File: src/rtl/pll_seq_pkg.sv
// Shared types and sizing helpers for the PLL reset sequencer.
// Contents: state enum, clog2 and counter-width functions, status widths.
package pll_seq_pkg;

    typedef enum logic [2:0] {
        OFF,
        RESET,
        WAIT_LOCK,
        SETTLE,
        RUN,
        FAULT
    } state_t;

    localparam int RETRY_W = 4;
    localparam int LOSS_W  = 8;

    function automatic int clog2(input int v);
        int r;
        r = 0;
        for (int x = v - 1; x > 0; x = x >> 1) begin
            r++;
        end
        return r;
    endfunction

    // One counter covers every timed state, so size it for the longest.
    function automatic int cnt_width(input int a, input int b, input int c);
        int m;
        m = a;
        if (b > m) m = b;
        if (c > m) m = c;
        return clog2(m) + 1;
    endfunction

endpackage

File: src/rtl/pll_reset_sequencer_if.sv
// Signal bundle between the sequencer and the PLL / reset tree.
// master: sequencer side (drives PLL pins and status); slave: environment.
interface pll_reset_sequencer_if;
    import pll_seq_pkg::*;

    logic               enable;
    logic               pll_locked;
    logic               pll_rst;
    logic               pll_pwrdwn;
    logic               sys_reset;
    logic               ready;
    logic               fault;
    logic [RETRY_W-1:0] retry_count;
    logic [LOSS_W-1:0]  lock_loss_count;

    modport master (
        input  enable, pll_locked,
        output pll_rst, pll_pwrdwn, sys_reset,
        output ready, fault, retry_count, lock_loss_count
    );

    modport slave (
        output enable, pll_locked,
        input  pll_rst, pll_pwrdwn, sys_reset,
        input  ready, fault, retry_count, lock_loss_count
    );
endinterface

File: src/rtl/pll_lock_sync.sv
// Two-flop synchronizer for asynchronous status pins (e.g. PLL LOCKED).
// Ports: clk, reset (async, high), d (async in), q (synchronized out).
module pll_lock_sync (
    input  logic clk,
    input  logic reset,
    input  logic d,
    output logic q
);
    logic meta;

    always_ff @(posedge clk or posedge reset) begin
        if (reset) begin
            meta <= 1'b0;
            q    <= 1'b0;
        end else begin
            meta <= d;
            q    <= meta;
        end
    end
endmodule

File: src/rtl/pll_reset_sequencer.sv
// Sequences a PLL through power-down, reset, lock and settle; holds sys_reset.
// Ports: clk, reset (async, high); bus (master): enable/pll_locked in, rest out.
module pll_reset_sequencer
    import pll_seq_pkg::*;
#(
    parameter int RST_HOLD_CYCLES     = 16,
    parameter int LOCK_TIMEOUT_CYCLES = 65536,
    parameter int SETTLE_CYCLES       = 256,
    parameter int MAX_RETRIES         = 3
) (
    input logic                   clk,
    input logic                   reset,
    pll_reset_sequencer_if.master bus
);
    localparam int CW = cnt_width(RST_HOLD_CYCLES,
                                  LOCK_TIMEOUT_CYCLES,
                                  SETTLE_CYCLES);

    state_t             state, state_nx;
    logic [CW-1:0]      cnt, cnt_nx;
    logic [RETRY_W-1:0] retry, retry_nx;
    logic [LOSS_W-1:0]  loss, loss_nx;
    logic               locked_s;
    logic               fail;
    logic               rst_q, pwr_q, sys_q, rdy_q, flt_q;
    logic               rst_nx, pwr_nx, sys_nx, rdy_nx, flt_nx;

    pll_lock_sync u_sync (
        .clk   (clk),
        .reset (reset),
        .d     (bus.pll_locked),
        .q     (locked_s)
    );

    always_comb begin
        state_nx = state;
        retry_nx = retry;
        loss_nx  = loss;
        fail     = 1'b0;
        unique case (state)
            OFF: begin
                if (bus.enable) begin
                    state_nx = RESET;
                    retry_nx = '0;
                end
            end
            RESET: begin
                if (cnt == CW'(RST_HOLD_CYCLES - 1))
                    state_nx = WAIT_LOCK;
            end
            WAIT_LOCK: begin
                if (locked_s)
                    state_nx = SETTLE;
                else if (cnt == CW'(LOCK_TIMEOUT_CYCLES - 1))
                    fail = 1'b1;
            end
            SETTLE: begin
                if (!locked_s)
                    fail = 1'b1;
                else if (cnt == CW'(SETTLE_CYCLES - 1))
                    state_nx = RUN;
            end
            RUN: begin
                if (!locked_s) begin
                    state_nx = RESET;
                    retry_nx = '0;
                    if (loss != '1)
                        loss_nx = loss + 1'b1;
                end
            end
            FAULT: begin
                state_nx = FAULT;
            end
            default: begin
                state_nx = OFF;
            end
        endcase

        if (fail) begin
            retry_nx = retry + 1'b1;
            state_nx = (retry_nx == RETRY_W'(MAX_RETRIES)) ? FAULT : RESET;
        end

        // Power-down request beats every other transition, including counts.
        if (!bus.enable) begin
            state_nx = OFF;
            retry_nx = retry;
            loss_nx  = loss;
        end

        if (state_nx != state ||
            !(state inside {RESET, WAIT_LOCK, SETTLE}))
            cnt_nx = '0;
        else
            cnt_nx = cnt + 1'b1;
    end

    // Outputs are decoded from the next state so they register with it.
    always_comb begin
        rst_nx = 1'b0;
        pwr_nx = 1'b0;
        sys_nx = 1'b1;
        rdy_nx = 1'b0;
        flt_nx = 1'b0;
        unique case (state_nx)
            OFF: begin
                rst_nx = 1'b1;
                pwr_nx = 1'b1;
            end
            RESET: begin
                rst_nx = 1'b1;
            end
            WAIT_LOCK, SETTLE: begin
                rst_nx = 1'b0;
            end
            RUN: begin
                sys_nx = 1'b0;
                rdy_nx = 1'b1;
            end
            FAULT: begin
                rst_nx = 1'b1;
                flt_nx = 1'b1;
            end
            default: begin
                rst_nx = 1'b1;
                pwr_nx = 1'b1;
            end
        endcase
    end

    always_ff @(posedge clk or posedge reset) begin
        if (reset) begin
            state <= OFF;
            cnt   <= '0;
            retry <= '0;
            loss  <= '0;
            rst_q <= 1'b1;
            pwr_q <= 1'b1;
            sys_q <= 1'b1;
            rdy_q <= 1'b0;
            flt_q <= 1'b0;
        end else begin
            state <= state_nx;
            cnt   <= cnt_nx;
            retry <= retry_nx;
            loss  <= loss_nx;
            rst_q <= rst_nx;
            pwr_q <= pwr_nx;
            sys_q <= sys_nx;
            rdy_q <= rdy_nx;
            flt_q <= flt_nx;
        end
    end

    assign bus.pll_rst         = rst_q;
    assign bus.pll_pwrdwn      = pwr_q;
    assign bus.sys_reset       = sys_q;
    assign bus.ready           = rdy_q;
    assign bus.fault           = flt_q;
    assign bus.retry_count     = retry;
    assign bus.lock_loss_count = loss;
endmodule
File: src/flat_wrapper.sv
// flat-port wrapper written by rule: the top's interface ports become plain ports
module pll_reset_sequencer_flat import pll_seq_pkg::*;
#(
    parameter int RST_HOLD_CYCLES     = 16,
    parameter int LOCK_TIMEOUT_CYCLES = 65536,
    parameter int SETTLE_CYCLES       = 256,
    parameter int MAX_RETRIES         = 3
)
  (clk, reset, bus_enable, bus_pll_locked, bus_pll_rst, bus_pll_pwrdwn, bus_sys_reset, bus_ready, bus_fault, bus_retry_count, bus_lock_loss_count);
  pll_reset_sequencer_if bus_i ();
  input logic clk;
  input logic reset;
  input wire logic [$bits(bus_i.enable)-1:0] bus_enable;
  input wire logic [$bits(bus_i.pll_locked)-1:0] bus_pll_locked;
  output wire logic [$bits(bus_i.pll_rst)-1:0] bus_pll_rst;
  output wire logic [$bits(bus_i.pll_pwrdwn)-1:0] bus_pll_pwrdwn;
  output wire logic [$bits(bus_i.sys_reset)-1:0] bus_sys_reset;
  output wire logic [$bits(bus_i.ready)-1:0] bus_ready;
  output wire logic [$bits(bus_i.fault)-1:0] bus_fault;
  output wire logic [$bits(bus_i.retry_count)-1:0] bus_retry_count;
  output wire logic [$bits(bus_i.lock_loss_count)-1:0] bus_lock_loss_count;
  assign bus_i.enable = bus_enable;
  assign bus_i.pll_locked = bus_pll_locked;
  assign bus_pll_rst = bus_i.pll_rst;
  assign bus_pll_pwrdwn = bus_i.pll_pwrdwn;
  assign bus_sys_reset = bus_i.sys_reset;
  assign bus_ready = bus_i.ready;
  assign bus_fault = bus_i.fault;
  assign bus_retry_count = bus_i.retry_count;
  assign bus_lock_loss_count = bus_i.lock_loss_count;
  pll_reset_sequencer #(.RST_HOLD_CYCLES(RST_HOLD_CYCLES), .LOCK_TIMEOUT_CYCLES(LOCK_TIMEOUT_CYCLES), .SETTLE_CYCLES(SETTLE_CYCLES), .MAX_RETRIES(MAX_RETRIES)) u_core (.clk(clk), .reset(reset), .bus(bus_i));
endmodule
File: config.mk
export PLATFORM = ihp-sg13g2
export DESIGN_NAME = pll_reset_sequencer_flat
export DESIGN_NICKNAME = d
export VERILOG_FILES = /design/src/rtl/pll_seq_pkg.sv /design/src/rtl/pll_reset_sequencer_if.sv /design/src/rtl/pll_lock_sync.sv /design/src/rtl/pll_reset_sequencer.sv /design/src/flat_wrapper.sv
export SDC_FILE = /design/constraint.sdc
export NUM_CORES = 1
export LEC_CHECK = 0
export BUFFER_PORTS_ARGS = -buffer_cell sg13g2_buf_2
export CORE_MARGIN = 20
export CORE_UTILIZATION = 58
export DETAILED_ROUTE_END_ITERATION = 16
export PLACE_DENSITY = 0.88
export SLEW_MARGIN = 30
export SYNTH_ARGS = -nofsm -noshare
export SYNTH_HDL_FRONTEND = slang
export SYNTH_SLANG_ARGS = --single-unit
File: constraint.sdc
create_clock -name clk -period 1.6 [get_ports clk]
set_input_delay 0.24 -clock clk [delete_from_list [all_inputs] [get_ports clk]]
set_output_delay 0.24 -clock clk [all_outputs]
set_load 0.05 [all_outputs]
# --- Word level (Yosys, flattened, before mapping) ---
# Index checks and enable logic that the tools add are counted.
op_classes:
  add_sub_neg: 3
  eq_ne: 17
  muxes: 22
  bitwise: 1
  reduce_logical: 9
ops:
  columns: ["op", "count"]
  rows:
  - ["2-to-1 mux 3 bit", 8]
  - ["one-hot mux 3 bit (6 select lines)", 1]
  - ["adder 17 x 1 -> 17 bit (second input constant)", 1]
  - ["equality test 17 x 16 -> 1 bit (second input constant)", 1]
  - ["equality test 17 x 4 -> 1 bit (second input constant)", 1]
  - ["equality test 17 x 8 -> 1 bit (second input constant)", 1]
  - ["2-to-1 mux 17 bit", 1]
  - ["equality test 3 x 2 -> 1 bit (second input constant)", 4]
  - ["equality test 3 bit (second input constant)", 4]
  - ["adder 8 x 1 -> 8 bit (second input constant)", 1]
  - ["2-to-1 mux 1 bit", 8]
  - ["2-to-1 mux 4 bit", 2]
  - ["inequality test 8 bit (second input constant)", 1]
  - ["one-hot mux 4 bit (2 select lines)", 1]
  - ["equality test 3 x 1 -> 1 bit (second input constant)", 2]
  - ["nonzero test 3 bit", 2]
  - ["OR reduction 5 bit", 1]
  - ["adder 4 x 1 -> 4 bit (second input constant)", 1]
  - ["equality test 4 x 2 -> 1 bit (second input constant)", 1]
  - ["AND reduction 4 bit", 1]
  - ["logical NOT 3 bit", 1]
  - ["inequality test 3 x 2 -> 1 bit (second input constant)", 1]
  - ["inequality test 3 bit", 1]
  - ["AND reduction 3 bit", 1]
  - ["5 further kinds", 5]
word_totals:
  reg_bits: 39
  input_bits: 4

# --- Logic depth before layout (Yosys ltp) ---
# Gate-level depths: netlist of the first run.
logic_depth:
  depth_word: 9
  depth_mapped: 8

# --- Cells and area by module ---
# Synthesis of the first run repeated with hierarchy kept, for this count alone.
hier_totals:
  hier_cells: 205
  area_unflattened_um2: 3545.3
by_module_without_submodules:
  columns: ["module", "instances", "area_per_inst_um2", "cells_each"]
  rows:
  - ["pll_reset_sequencer", 1, 3440.1, 202]
  - ["pll_lock_sync", 1, 105.2, 3]

# --- Worst setup path before layout of the first run ---
# No wires, ideal clock.
synth_timing:
  kind: "reg-to-reg"
  from: "register u_core.cnt[0]"
  to: "register u_core.cnt[12]"
  setup_time_ns: 0.122
  synth_period_minus_slack_ns: 1.357
  t_arrival_ns: 1.236
  n_path_buf: 1
  required_time_ns: 1.478
  slack_ns: 0.243
  path_stages_with_launch: 8
  cell_sequence: "dfrbpq_1 > nand4_1 > or4_1 > nor3_1 > nand2_1 > a21oi_2 > buf_4 > nor3_1"
synth_between:
  elab_chain_len: 9
  elab_cells_between_ends: 16
  classes_between: "add/sub: 1; eq/ne: 4; mux: 10; reduce/logical: 1"
synth_lines:
  columns: ["item", "line", "rtl"]
  rows:
  - ["start, declared", "pll_reset_sequencer.sv:20", "logic [CW-1:0] cnt, cnt_nx;"]
  - ["start signal, assigned", "pll_reset_sequencer.sv:144", "cnt <= cnt_nx;"]
  - ["equality test 17 x 8 -> 1 bit / equality test 17 x 16 -> 1 bit (equally long branches)", "pll_reset_sequencer.sv:60, pll_reset_sequencer.sv:54", null]
  - ["2-to-1 mux 3 bit / 2-to-1 mux 1 bit (equally long branches)", "pll_reset_sequencer.sv:60, pll_reset_sequencer.sv:54", null]
  - ["2-to-1 mux 3 bit / 2-to-1 mux 1 bit (equally long branches)", "pll_reset_sequencer.sv:58, pll_reset_sequencer.sv:52", null]
  - ["one-hot mux 3 bit (6 select lines) / one-hot mux 1 bit (2 select lines) (equally long branches)", "pll_reset_sequencer.sv:40", "unique case (state)"]
  - ["2-to-1 mux 3 bit", "pll_reset_sequencer.sv:79", "if (fail) begin"]
  - ["2-to-1 mux 3 bit", "pll_reset_sequencer.sv:85", "if (!bus.enable) begin"]
  - ["inequality test 3 bit", "pll_reset_sequencer.sv:91", "if (state_nx != state ||"]
  - ["logical OR 1 bit", "pll_reset_sequencer.sv:91", null]
  - ["2-to-1 mux 17 bit (*)", "pll_reset_sequencer.sv:91", null]
  - ["via u_core.cnt_nx[12]", "pll_reset_sequencer.sv:20", null]
# The timed path passes the listed nets; every way through them passes the cells marked *.
# A chain may end at the register's enable or synchronous reset.

# --- Final worst setup path of the first run ---
layout_timing:
  from: "register u_core.cnt[1]"
  to: "register u_core.rst_q, in the netlist u_core.bus.pll_rst"
layout_between:
  elab_chain_len: 9
  elab_cells_between_ends: 17
  classes_between: "eq/ne: 6; mux: 10; reduce/logical: 1"
layout_lines:
  columns: ["item", "line", "rtl"]
  rows:
  - ["equality test 17 x 8 -> 1 bit / equality test 17 x 16 -> 1 bit (equally long branches)", "pll_reset_sequencer.sv:60, pll_reset_sequencer.sv:54", null]
  - ["2-to-1 mux 3 bit / 2-to-1 mux 1 bit (equally long branches)", "pll_reset_sequencer.sv:60, pll_reset_sequencer.sv:54", null]
  - ["2-to-1 mux 3 bit / 2-to-1 mux 1 bit (equally long branches)", "pll_reset_sequencer.sv:58, pll_reset_sequencer.sv:52", null]
  - ["one-hot mux 3 bit (6 select lines) / one-hot mux 1 bit (2 select lines) (equally long branches)", "pll_reset_sequencer.sv:40", null]
  - ["2-to-1 mux 3 bit (*)", "pll_reset_sequencer.sv:79", null]
  - ["2-to-1 mux 3 bit (*)", "pll_reset_sequencer.sv:85", null]
  - ["equality test 3 x 2 -> 1 bit / equality test 3 bit (equally long branches)", "pll_reset_sequencer.sv:105", "unique case (state_nx)"]
  - ["OR reduction 3 bit (no line) (*)", null, null]
  - ["2-to-1 mux 1 bit (*)", "pll_reset_sequencer.sv:105", null]
  - ["end signal, assigned", "pll_reset_sequencer.sv:147", "rst_q <= rst_nx;"]
  - ["end, declared", "pll_reset_sequencer.sv:25", "logic rst_q, pwr_q, sys_q, rdy_q, flt_q;"]
# Mark *: on every way between the ends. The rest lies on a longest branch, timed or not.

==> impl_results.md, run 1 <==
* Ports at 21
* Status: complete, no violations
* Hold Vio Cnt, Final at 0
* Min setup slack post-route at 0.121 ns
* Count of cell types in the netlist at 31
* Critical Path RT at 1.71 ns
* Logic pwr share at 5.2%
* CTS Root Cell: buf_4
* Clock Sinks at 39
* Row count at 20
* Critical path fanouts, max at 5
* Least-Margin Pin Slew at 0.269 ns
* Initial antenna violation count at 0
* Vias in the first global route at 1606
* Final nets at 266
* Clock Latency Late Sink at 0.22 ns
* RSZ-0062 raised after global routing: no
* DRT iter0 DRCs at 92
* Slew Limit Headroom at 89.3%
* # Taps at 0
* Die footprint at 14400 sq um
* Hold Crit Class: input port to register
* Startpoint types: register
* Clk buf depth at 2
* Register share of total power at 72.7%
* 1st-pass router iterations at 4
* Top FF cell, synth: dfrbpq_1
* Fin area at 4140 sq um
* Die height at 120 microns
* Synth Register Bits at 39
* Wire length per cell at 21.8 microns
* Routed WL at 5690 microns
* Final Max Slew Viols at 0
* Pre-CTS WS at 0.0977 ns
* Cell chain of the critical path: nand4_1, buf_1, or4_1, nor4_1, o21ai_1, a221oi_1, or2_1
* # setup viols final at 0
* Final Cycle Share at 92.4%
* Antenna cell count at 0
* GP Congestion at 0.485
* Switch share at 14.9%
* Syn Area/Cell at 17.2 sq um
* Gate Count Post-Synth at 217
* H-tree levels at 3
* Largest net degree at the start of global routing at 9
* Post-Synthesis Cell Area at 3720 sq um
* CP max-delay cell: dfrbpq_1
* Leakage at 138 nW
* Internal power at 1.57 mW
* Vias per cell at 6.27
* Clk pwr share at 22.1%
* Port buffer count at 20
* Post-DRT Antenna Nets at 0
* Overall Global Routing Usage at 5.85%
* Post-DP HPWL at 4380 microns
* Largest stage delay on the critical path at 0.23 ns
* CTS buffer count at 9
* Vias at 1636
* Placed inst area at 3990 sq um
* Setup TNS at 0 ns
* Critical path type: register to register
* Sequential-to-total area share from yosys stat at 51.3%
* Sw Pwr at 0.275 mW
* Max Clk Rate at 676 MHz
* Syn Nets at 221
* P&R area growth vs syn at 11.3%
* Arrival @ worst endpoint at 1.59 ns
* Worst hold slack at 0.102 ns
* Hold Path Origin: bus_pll_locked
* # DRC at 0
* Synth warn at 1
* Total grt overflow at 0
* Die width at 120 microns
* Max-cap violations at 0
* Placeable Area at 6020 sq um
* Initial Util at 61.8%
* Crit end category: register
* VDD IR max at 0.00236 V
* First-pass GRT wire length at 9230 microns
* Min cycle time layout at 1.48 ns
* CTS tree: built
* Reg clk slew, reported paths at 0.04 ns
* Max-fanout violation count at 0
* Reg2reg start: u_core.cnt[1]$_DFF_PP0_
* Cell area power density at 445 nW/um^2
* Final Skew at 0.00432 ns
* Layout cell share with drive strength beyond 1 at 15.7%
* Critical path origin: u_core.cnt[1]$_DFF_PP0_
[kinds of logic (layout without fill, tap and decap cells)]
family	after synthesis	after routing	synth area share, %
AOI/OAI and AO/OA	27	27	7.26
xor gates and xnor gates	25	25	9.75
buffers and inverters	20	64	4.53
DFF	39	39	51.3
and+or+nand+nor	106	106	27.1
[stage by stage]
| step | std cells | total power [mW] | util [%] |
|---|---|---|---|
| 2_1_floorplan | 217 | 1.42 | - |
| 5_1_grt | 261 | 1.90 | 68.8 |
| 3_5_place_dp | 250 | 1.45 | 66.3 |
| 6_report | 261 | 1.84 | 68.8 |
| 4_1_cts | 260 | 1.86 | 68.5 |
| 3_3_place_gp | 250 | 1.45 | 66.3 |
[cells in the mapped netlist (all sizes together), types with 6 or more instances]
library cell | number | area, sq um
a21oi | 8 | 78.0
xnor2 | 11 | 160
nor2 | 14 | 102
nor3 | 27 | 252
nand3 | 6 | 54.4
nand2 | 17 | 123
nor4 | 8 | 98.0
nand4 | 10 | 109
dfrbpq | 39 | 1910
xor2 | 14 | 203
o21ai | 12 | 109
inv | 13 | 70.8
buf | 7 | 98.0
[worst paths after layout]
check,end,slack (ns),depth (start not counted)
max reg2reg,u_core.bus.pll_rst$_DFF_PP1_,0.12,7
min,u_core.u_sync.meta$_DFF_PP0_,0.10,1
max in group asynchronous,u_core.bus.ready$_DFF_PP0_,0.84,4
min reg2reg,u_core.u_sync.q$_DFF_PP0_,0.20,0
max,u_core.bus.pll_rst$_DFF_PP1_,0.12,7
min in group asynchronous,u_core.bus.lock_loss_count[3]$_DFFE_PP0P_,0.33,2
[final cells by class]
type	count	area, sq um
inverters	13	70.8
multi-input cells	158	1650
fillers	288	1880
repair buffers	41	374
flip-flops and latches	39	1910
clock buffers	9	131
clock inverters	1	5.44
[power by group through the flow]
stage | combinational, mW | sequential, mW | clock [mW]
after global placement | 0.0940 | 1.35 | 0
after detailed placement | 0.0956 | 1.35 | 0
after CTS | 0.0961 | 1.34 | 0.423
after global routing | 0.104 | 1.34 | 0.458
final | 0.0957 | 1.34 | 0.408
after floorplan | 0.0515 | 1.37 | 0
[worst max-delay path: cells and delay by family (launching register included)]
family          cells  cell delay, ns
buf+inv             1            0.13
simple gates        4            0.66
compound gates      2            0.34
flops               1            0.23
[repair_timing]
action,in CTS,in global routing
resized for setup,0,1
endpoints found under the setup margin,0,1
setup buffers,0,1
hold buffers,0,0
[per-layer routing]
layer / share of wire (%) / wire length, microns / GRT usage, %
Metal5: 0 / 0 / 0
Metal4: 7.7 / 438 / 0.468
Metal3: 41 / 2350 / 8.67
Metal2: 51 / 2900 / 15.1
[flip-flops by register name, indices dropped and copies added (netlist names)]
name and count:
u_core.bus.pll_pwrdwn 1, u_core.bus.sys_reset 1, u_core.u_sync.meta 1, u_core.bus.lock_loss_count 8, u_core.bus.ready 1, u_core.cnt 17
u_core.u_sync.q 1, u_core.state 3, u_core.bus.retry_count 4, u_core.bus.pll_rst 1, u_core.bus.fault 1
[placed cells by master, fill, tap and decap left out, drive strengths merged, types with 6 or more instances in the layout]
cell type,synthesis,layout
xnor2,11,11
nand4,10,10
nor3,27,27
nand2,17,17
nand3,6,6
dfrbpq,39,39
buf,7,50
nor4,8,8
inv,13,14
xor2,14,14
nor2,14,14
o21ai,12,12
a21oi,8,8
Power figures use the tool's default switching activity.
==> inputs of run 2 (changes only) <==
Settings changed: ABC_AREA from default to 1, CORE_UTILIZATION 58 to 59, CTS_BUF_LIST from default to sg13g2_buf_4, PLACE_DENSITY 0.88 to 0.89, SKIP_LAST_GASP from default to 1.
==> run 2 against run 1 <==
The flow now finishes with violations (negative setup slack); area after synthesis down 6.4%; total power up 1.0%; register-to-register slack worse by 0.31 ns; via count up 3.2%; hold slack worse by 0.0095 ns; first-iteration DRC count up 33%; flip-flop and latch count unchanged; worst setup slack worse by 0.31 ns; count of clock-buffer cells in the layout unchanged; clock skew up 0.0016 ns; cell count up 10%; critical path type unchanged; critical endpoint unchanged; largest power group unchanged.
==> impl_results.md, run 2 <==
* Port buffer count at 20 (unchanged)
* Cts hold-fix bufs at 0 (unchanged)
* Antenna cell count at 0 (unchanged)
* Final Max Slew Viols at 0 (unchanged)
* Die width at 117 microns (was 120 microns)
* Multiplexer share of the synthesized area at 0% (unchanged)
* RSZ-0062 raised after global routing: yes (was no)
* Initial antenna violation count at 0 (unchanged)
* Most common cell in the netlist: dfrbpq_1 (unchanged)
* Routed WL at 6490 microns (was 5690 microns)
* Max FFs per register at 17 (unchanged)
* CTS buffer count at 9 (unchanged)
* # DRC at 0 (unchanged)
* Critical path type: register to register (unchanged)
* Clock Sinks at 39 (unchanged)
* DRT iter0 DRCs at 122 (was 92)
* Final nets at 286 (was 266)
* 1st-pass router iterations at 4 (unchanged)
* Simple-Gate Fraction of Synth Area at 26.0% (was 27.1%)
* WL Metal3 at 2490 microns (was 2350 microns)
* Critical Path RT at 1.71 ns (about the same)
* Slew Limit Headroom at 90.0% (was 89.3%)
* Final Cycle Share at 112% (was 92.4%)
* Final Skew at 0.00597 ns (was 0.00432 ns)
* Top FF cell, synth: dfrbpq_1 (unchanged)
* Area contributors post-synth: dfrbpq_1, xnor2_1, nor3_2 (was dfrbpq_1, nor3_1, xor2_1)
* Max-fanout violation count at 0 (unchanged)
* Largest family of logic cells by synthesized area: simple AND/OR/NAND/NOR gates (unchanged)
* Final Power at 1.86 mW (was 1.84 mW)
* WL Metal2 at 3500 microns (was 2900 microns)
* Critical path fanouts, max at 4 (was 5)
* Synth top cells by count: dfrbpq_1, inv_1, nand2_1, xnor2_1 (was dfrbpq_1, nor3_1, nand2_1, nor2_1, xor2_1)
* Synth top area share at 54.8% (was 51.3%)
* # Taps at 0 (unchanged)
* Count of cell types in the netlist at 21 (was 31)
* Arrival @ worst endpoint at 1.89 ns (was 1.59 ns)
* Die footprint at 13700 sq um (was 14400 sq um)
* Total grt overflow at 0 (unchanged)
* Metal4 Wirelength at 495 microns (was 438 microns)
* Post-DRT Antenna Nets at 0 (unchanged)
* Syn Nets at 208 (was 221)
* Synth warn at 1 (unchanged)
* Least-Margin Pin Slew at 0.250 ns (was 0.269 ns)
* Initial Util at 63.6% (was 61.8%)
* Clock Latency Late Sink at 0.23 ns (was 0.22 ns)
* Placeable Area at 5480 sq um (was 6020 sq um)
* Synth Register Bits at 39 (unchanged)
* Status: finished, violations left (was complete, no violations)
* Cell taking the most area after synthesis: dfrbpq_1 (unchanged)
* VDD IR max at 0.00340 V (was 0.00236 V)
* Die height at 117 microns (was 120 microns)
* Leakage at 99.8 nW (was 138 nW)
* Clk buf depth at 2 (unchanged)
* Wire length per cell at 22.6 microns (was 21.8 microns)
* Biggest register: u_core.cnt (unchanged)
* P&R area growth vs syn at 24.0% (was 11.3%)
* # setup viols final at 29 (was 0)
* Startpoint types: register (unchanged)
* Largest net degree at the start of global routing at 9 (unchanged)
* Post-Synthesis Cell Area at 3490 sq um (was 3720 sq um)
* First-pass GRT wire length at 10400 microns (was 9230 microns)
* Violations in the final reports: negative setup slack
* Post-DP HPWL at 4370 microns (was 4380 microns)
* Sequential-to-total area share from yosys stat at 54.8% (was 51.3%)
* CTS tree: built (unchanged)
* Max-cap violations at 0 (unchanged)
* CTS Root Cell: buf_4 (unchanged)
* H-tree levels at 3 (unchanged)
* Vias at 1688 (was 1636)
* Hold Crit Class: input port to register (unchanged)
* Xor and xnor fraction of the mapped netlist area at 7.08% (was 9.75%)
* Hold Vio Cnt, Final at 0 (unchanged)
* Min setup slack post-route at -0.185 ns (was 0.121 ns)
* Syn Area/Cell at 17.1 sq um (was 17.2 sq um)
* Vias per cell at 5.88 (was 6.27)
* Row count at 19 (was 20)
* Cell area power density at 430 nW/um^2 (was 445 nW/um^2)
* Gate Count Post-Synth at 204 (was 217)
* Most common cell after layout, fill and taps aside: buf_1 (was dfrbpq_1)
* Crit end category: register (unchanged)
* Min cycle time layout at 1.79 ns (was 1.48 ns)
* Max Clk Rate at 560 MHz (was 676 MHz)
* Layout cell share with drive strength beyond 1 at 27.9% (was 15.7%)
* Most frequent cells in the layout: buf_1, dfrbpq_1, inv_1, buf_2, nor3_2 (was dfrbpq_1, nor3_1, buf_2, nand2_1, buf_1)
* Final Core Density at 78.8% (was 68.8%)
* Reg clk slew, reported paths at 0.05 ns (was 0.04 ns)
* GP Congestion at 0.473 (was 0.485)
* Setup TNS at -4.63 ns (was 0 ns)
* Vias in the first global route at 1691 (was 1606)
* Overall Global Routing Usage at 6.91% (was 5.85%)
* Ports at 21 (unchanged)
* Compound-Gate Fraction of Synth Area at 5.62% (was 7.26%)
[run 2: cell count changes in the layout (fill, tap and decap cells not counted), sizes merged, moves of 6 or more]
cell	before	now
a21oi	8	14
buf	50	78
inv	14	40
nor4	8	2
xnor2	11	17
xor2	14	0
[run 2: path summary, 6_finish.rpt]
path	from	end	slack [ns]	cells past startpoint
max in group asynchronous	reset	u_core.bus.lock_loss_count[3]$_DFFE_PP0P_	0.81	4
min in group asynchronous	reset	u_core.cnt[2]$_DFF_PP0_	0.33	2
setup reg to reg	u_core.cnt[1]$_DFF_PP0_	u_core.bus.pll_rst$_DFF_PP1_	-0.19	13
hold reg to reg	u_core.u_sync.meta$_DFF_PP0_	u_core.u_sync.q$_DFF_PP0_	0.20	0
setup / recovery	u_core.cnt[1]$_DFF_PP0_	u_core.bus.pll_rst$_DFF_PP1_	-0.19	13
hold / removal	bus_pll_locked	u_core.u_sync.meta$_DFF_PP0_	0.09	1
[run 2: what timing repair did]
item,4_1_cts,5_1_grt
pin swaps,15,11
gates resized for setup,15,12
endpoints found under the setup margin,27,29
setup buffers,28,3
[run 2: cells by family (layout without fill, tap and decap cells)]
logic type,after synthesis,after routing
and+or+nand+nor,92,92
DFF,39,39
buffers and inverters,35,118
AOI/OAI and AO/OA,21,21
xor gates and xnor gates,17,17
[run 2: critical path, stage by stage, from the launching register on]
cell and delay, ns:
dfrbpq_1 0.20, nand2_2 0.06, nor3_2 0.09, nand4_1 0.17, nor3_2 0.12, nand4_1 0.17
nor3_2 0.13, nand4_1 0.16, nand2_1 0.07, nand2_2 0.09, o21ai_1 0.11, buf_2 0.12
nand3_1 0.13, nand2_1 0.05
[run 2: layout make-up]
cell class,count,area [sq um]
clock buffers,9,131
clock inverters,7,38.1
inverters,33,194
multi-input cells,130,1430
repair buffers,69,611
flip-flops and latches,39,1910
fillers,221,1160
[run 2: where the power goes]
part / total, mW / switching [mW] / internal (mW)
Sequential: 1.31 / 0.00385 / 1.31
Clock: 0.452 / 0.232 / 0.219
Combinational: 0.0991 / 0.0611 / 0.0380
Total: 1.86 / 0.297 / 1.56
[run 2: metrics by stage]
step	setup slack, ns	std cells	instance area (sq um)	hold slack, ns
global route	-0.362	287	4320	0.0678
finish	-0.185	287	4320	0.0930
detailed placement	-0.146	244	3830	0.186
CTS	-0.103	287	4290	0.0871
global placement	0.00930	244	3830	0.186
floorplan	-0.284	204	3490	0.184
[run 2: per-layer routing]
layer,vias to the layer above,global-route usage [%],part of all wire [%]
Metal1,855,-,-
Metal2,763,19.0,54
Metal3,70,9.00,38
Metal4,0,1.10,7.6
Metal5,-,0,0
==> inputs of run 3 (changes only) <==
Settings changed: CORE_ASPECT_RATIO from default to 1.75, CORE_UTILIZATION 59 to 30, PLACE_DENSITY 0.89 to 0.54, SYNTH_HIERARCHICAL from default to 1.
==> run 3 against run 2 <==
The flow still finishes with violations (negative setup slack); critical path depth rose by 3; first-iteration DRC count decreased by 57%; clock skew is essentially flat; cell count is 1.7% lower; clock power fell by 2%; wire length is 11% lower; synthesized cell count increased by 0.98%; highest routed layer unchanged.
==> impl_results.md, run 3 <==
* Post-Synthesis Cell Area at 3430 sq um (was 3490 sq um)
* Arrival @ worst endpoint at 1.93 ns (was 1.89 ns)
* Min cycle time layout at 1.83 ns (was 1.79 ns)
* Syn Nets at 210 (was 208)
* DRT iter0 DRCs at 53 (was 122)
* Gate Count Post-Synth at 206 (was 204)
* Vias in the first global route at 1518 (was 1691)
* Post-DRT Antenna Nets at 0 (unchanged)
* Layout cell share with drive strength beyond 1 at 22.3% (was 27.9%)
* GP Congestion at 0.469 (was 0.473)
* Switch share at 15.4% (was 16.0%)
* Ports at 21 (unchanged)
* Final Cycle Share at 114% (was 112%)
* Initial Util at 31.4% (was 63.6%)
* CTS tree: built (unchanged)
* Antenna cell count at 0 (unchanged)
* First-pass GRT wire length at 9190 microns (was 10400 microns)
* Crit end category: register (unchanged)
* # Taps at 0 (unchanged)
* Wire length per cell at 20.4 microns (was 22.6 microns)
* Row count at 36 (was 19)
* Critical path fanouts, max at 8 (was 4)
* Synth top cells by count: dfrbpq_1, inv_1, nand2_1, nor2b_1, nor2_1 (was dfrbpq_1, inv_1, nand2_1, xnor2_1)
* Hold Vio Cnt, Final at 0 (unchanged)
* Final Skew at 0.00638 ns (was 0.00597 ns)
* Overall Global Routing Usage at 3.97% (was 6.91%)
* Cts hold-fix bufs at 0 (unchanged)
* Initial antenna violation count at 0 (unchanged)
* Count of cell types in the netlist at 24 (was 21)
* Logic pwr share at 4.9% (was 5.3%)
* Top FF cell, synth: dfrbpq_1 (unchanged)
* Die width at 121 microns (was 117 microns)
* Least-Margin Pin Slew at 0.234 ns (was 0.250 ns)
* Leakage at 439 nW (was 99.8 nW)
* Cell taking the most area after synthesis: dfrbpq_1 (unchanged)
* Cell area power density at 454 nW/um^2 (was 430 nW/um^2)
* Final Core Density at 37.7% (was 78.8%)
* H-tree levels at 3 (unchanged)
* # setup viols final at 27 (was 29)
* Min-Delay Path Depth at 1 (unchanged)
* CTS buffer count at 9 (unchanged)
* Clock Sinks at 39 (unchanged)
* Reg clk slew, reported paths at 0.04 ns (was 0.05 ns)
* RSZ-0062 raised after global routing: yes (unchanged)
* Register share of total power at 71.2% (was 70.4%)
* Synth warn at 5 (was 1)
* Largest net degree at the start of global routing at 9 (unchanged)
* Most frequent cells in the layout: inv_1, dfrbpq_1, buf_1, buf_2, nand2_1 (was buf_1, dfrbpq_1, inv_1, buf_2, nor3_2)
* Most common cell in the netlist: dfrbpq_1 (unchanged)
* VDD IR max at 0.00405 V (was 0.00340 V)
* Slew Limit Headroom at 90.7% (was 90.0%)
* Max-fanout violation count at 0 (unchanged)
* Biggest register: u_core/cnt (was u_core.cnt)
* Hold Crit Class: input port to register (unchanged)
* Max FFs per register at 17 (unchanged)
* CTS Root Cell: buf_4 (unchanged)
* Most common cell after layout, fill and taps aside: inv_1 (was buf_1)
* FF-to-FF path depth at 16 (was 13)
* Synth top area share at 55.8% (was 54.8%)
* Vias at 1460 (was 1688)
* Internal power at 1.58 mW (was 1.56 mW)
* Min setup slack post-route at -0.228 ns (was -0.185 ns)
* P&R area growth vs syn at 20.0% (was 24.0%)
* Die height at 181 microns (was 117 microns)
* Final Max Slew Viols at 0 (unchanged)
* Syn Area/Cell at 16.6 sq um (was 17.1 sq um)
* Setup TNS at -4.78 ns (was -4.63 ns)
* Area contributors post-synth: dfrbpq_1, inv_1, nand2_1 (was dfrbpq_1, xnor2_1, nor3_2)
* Sw Pwr at 0.287 mW (was 0.297 mW)
* Routed WL at 5760 microns (was 6490 microns)
* Violations in the final reports: negative setup slack (unchanged)
* Max Clk Rate at 547 MHz (was 560 MHz)
* # DRC at 0 (unchanged)
* Synth Register Bits at 39 (unchanged)
* 1st-pass router iterations at 4 (unchanged)
* Placeable Area at 10900 sq um (was 5480 sq um)
* Max-cap violations at 0 (unchanged)
* Final nets at 281 (was 286)
* Port buffer count at 20 (unchanged)
* Clk pwr share at 23.9% (was 24.3%)
* Post-Layout Cell Count at 282 (was 287)
* Placed cells at 256 (was 244)
* Die footprint at 21900 sq um (was 13700 sq um)
* Post-DP HPWL at 4360 microns (was 4370 microns)
* Status: finished, violations left (unchanged)
* Sequential-to-total area share from yosys stat at 55.8% (was 54.8%)
* Critical path type: register to register (unchanged)
* Startpoint types: register (unchanged)
* Clock Latency Late Sink at 0.23 ns (about the same)
* Vias per cell at 5.18 (was 5.88)
* Critical Path RT at 1.70 ns (was 1.71 ns)
* Total grt overflow at 0 (unchanged)
* Clk buf depth at 2 (unchanged)
run 3: what timing repair did:
action,4_1_cts,5_1_grt
pin swaps,3,2
setup buffers,10,4
setup endpoints to repair,28,29
gates resized for setup,5,3
run 3: per-layer routing:
metal / wire (microns) / GRT usage [%]
Metal2: 3530 / 11.2
Metal3: 2110 / 5.31
Metal4: 110 / 0.0632
Metal5: 0 / 0
run 3: cells by family (layout without fill, tap and decap cells):
logic type	after synthesis	count (layout)	share of synthesized area [%]
buf+inv	36	112	6.30
compound gates	24	24	6.67
simple gates	93	93	25.3
xor+xnor	14	14	5.93
flops	39	39	55.8
run 3: area by class of cell:
type,instances,area (sq um)
repair buffers,61,523
clock inverters,7,38.1
inverters,35,196
fillers,715,6800
clock buffers,9,131
multi-input cells,131,1310
flip-flops and latches,39,1910
run 3: critical path, stage by stage, from the launching register on:
cell,delay (ns)
dfrbpq_2,0.19
nand2_2,0.06
nor3_2,0.08
nand4_1,0.16
nor3_2,0.13
nand4_1,0.13
buf_2,0.11
nor3_2,0.09
nand4_1,0.13
nand2_1,0.07
nand2_2,0.08
nand2_2,0.05
nand3_1,0.11
nand2_1,0.07
nand2_2,0.10
buf_8,0.11
nor2b_1,0.05
run 3: stage by stage:
step	hold slack [ns]	cell area [sq um]	setup WS (ns)	total power [mW]
6_report	0.100	4110	-0.228	1.86
5_1_grt	0.0672	4110	-0.475	1.94
4_1_cts	0.0873	4070	-0.231	1.88
3_5_place_dp	0.186	3830	-0.223	1.42
3_3_place_gp	0.184	3830	-0.204	1.42
2_1_floorplan	0.184	3430	-0.422	1.39
run 3: power by group through the flow:
| stage | registers, mW | clock network [mW] | logic [mW] |
|---|---|---|---|
| 6_report | 1.33 | 0.445 | 0.0919 |
| 5_1_grt | 1.33 | 0.510 | 0.102 |
| 4_1_cts | 1.33 | 0.464 | 0.0920 |
| 3_5_place_dp | 1.34 | 0 | 0.0802 |
| 3_3_place_gp | 1.34 | 0 | 0.0804 |
| 2_1_floorplan | 1.34 | 0 | 0.0527 |
run 3: path summary, 6_finish.rpt:
path | to | startpoint | slack (ns)
min | u_core/u_sync/meta$_DFF_PP0_ | bus_pll_locked | 0.10
min in group asynchronous | u_core/u_sync/q$_DFF_PP0_ | reset | 0.22
min reg2reg | u_core/u_sync/q$_DFF_PP0_ | u_core/u_sync/meta$_DFF_PP0_ | 0.20
max in group asynchronous | u_core/bus.lock_loss_count[2]$_DFFE_PP0P_ | reset | 0.77
max reg2reg | u_core/cnt[0]$_DFF_PP0_ | u_core/cnt[0]$_DFF_PP0_ | -0.23
max | u_core/cnt[0]$_DFF_PP0_ | u_core/cnt[0]$_DFF_PP0_ | -0.23
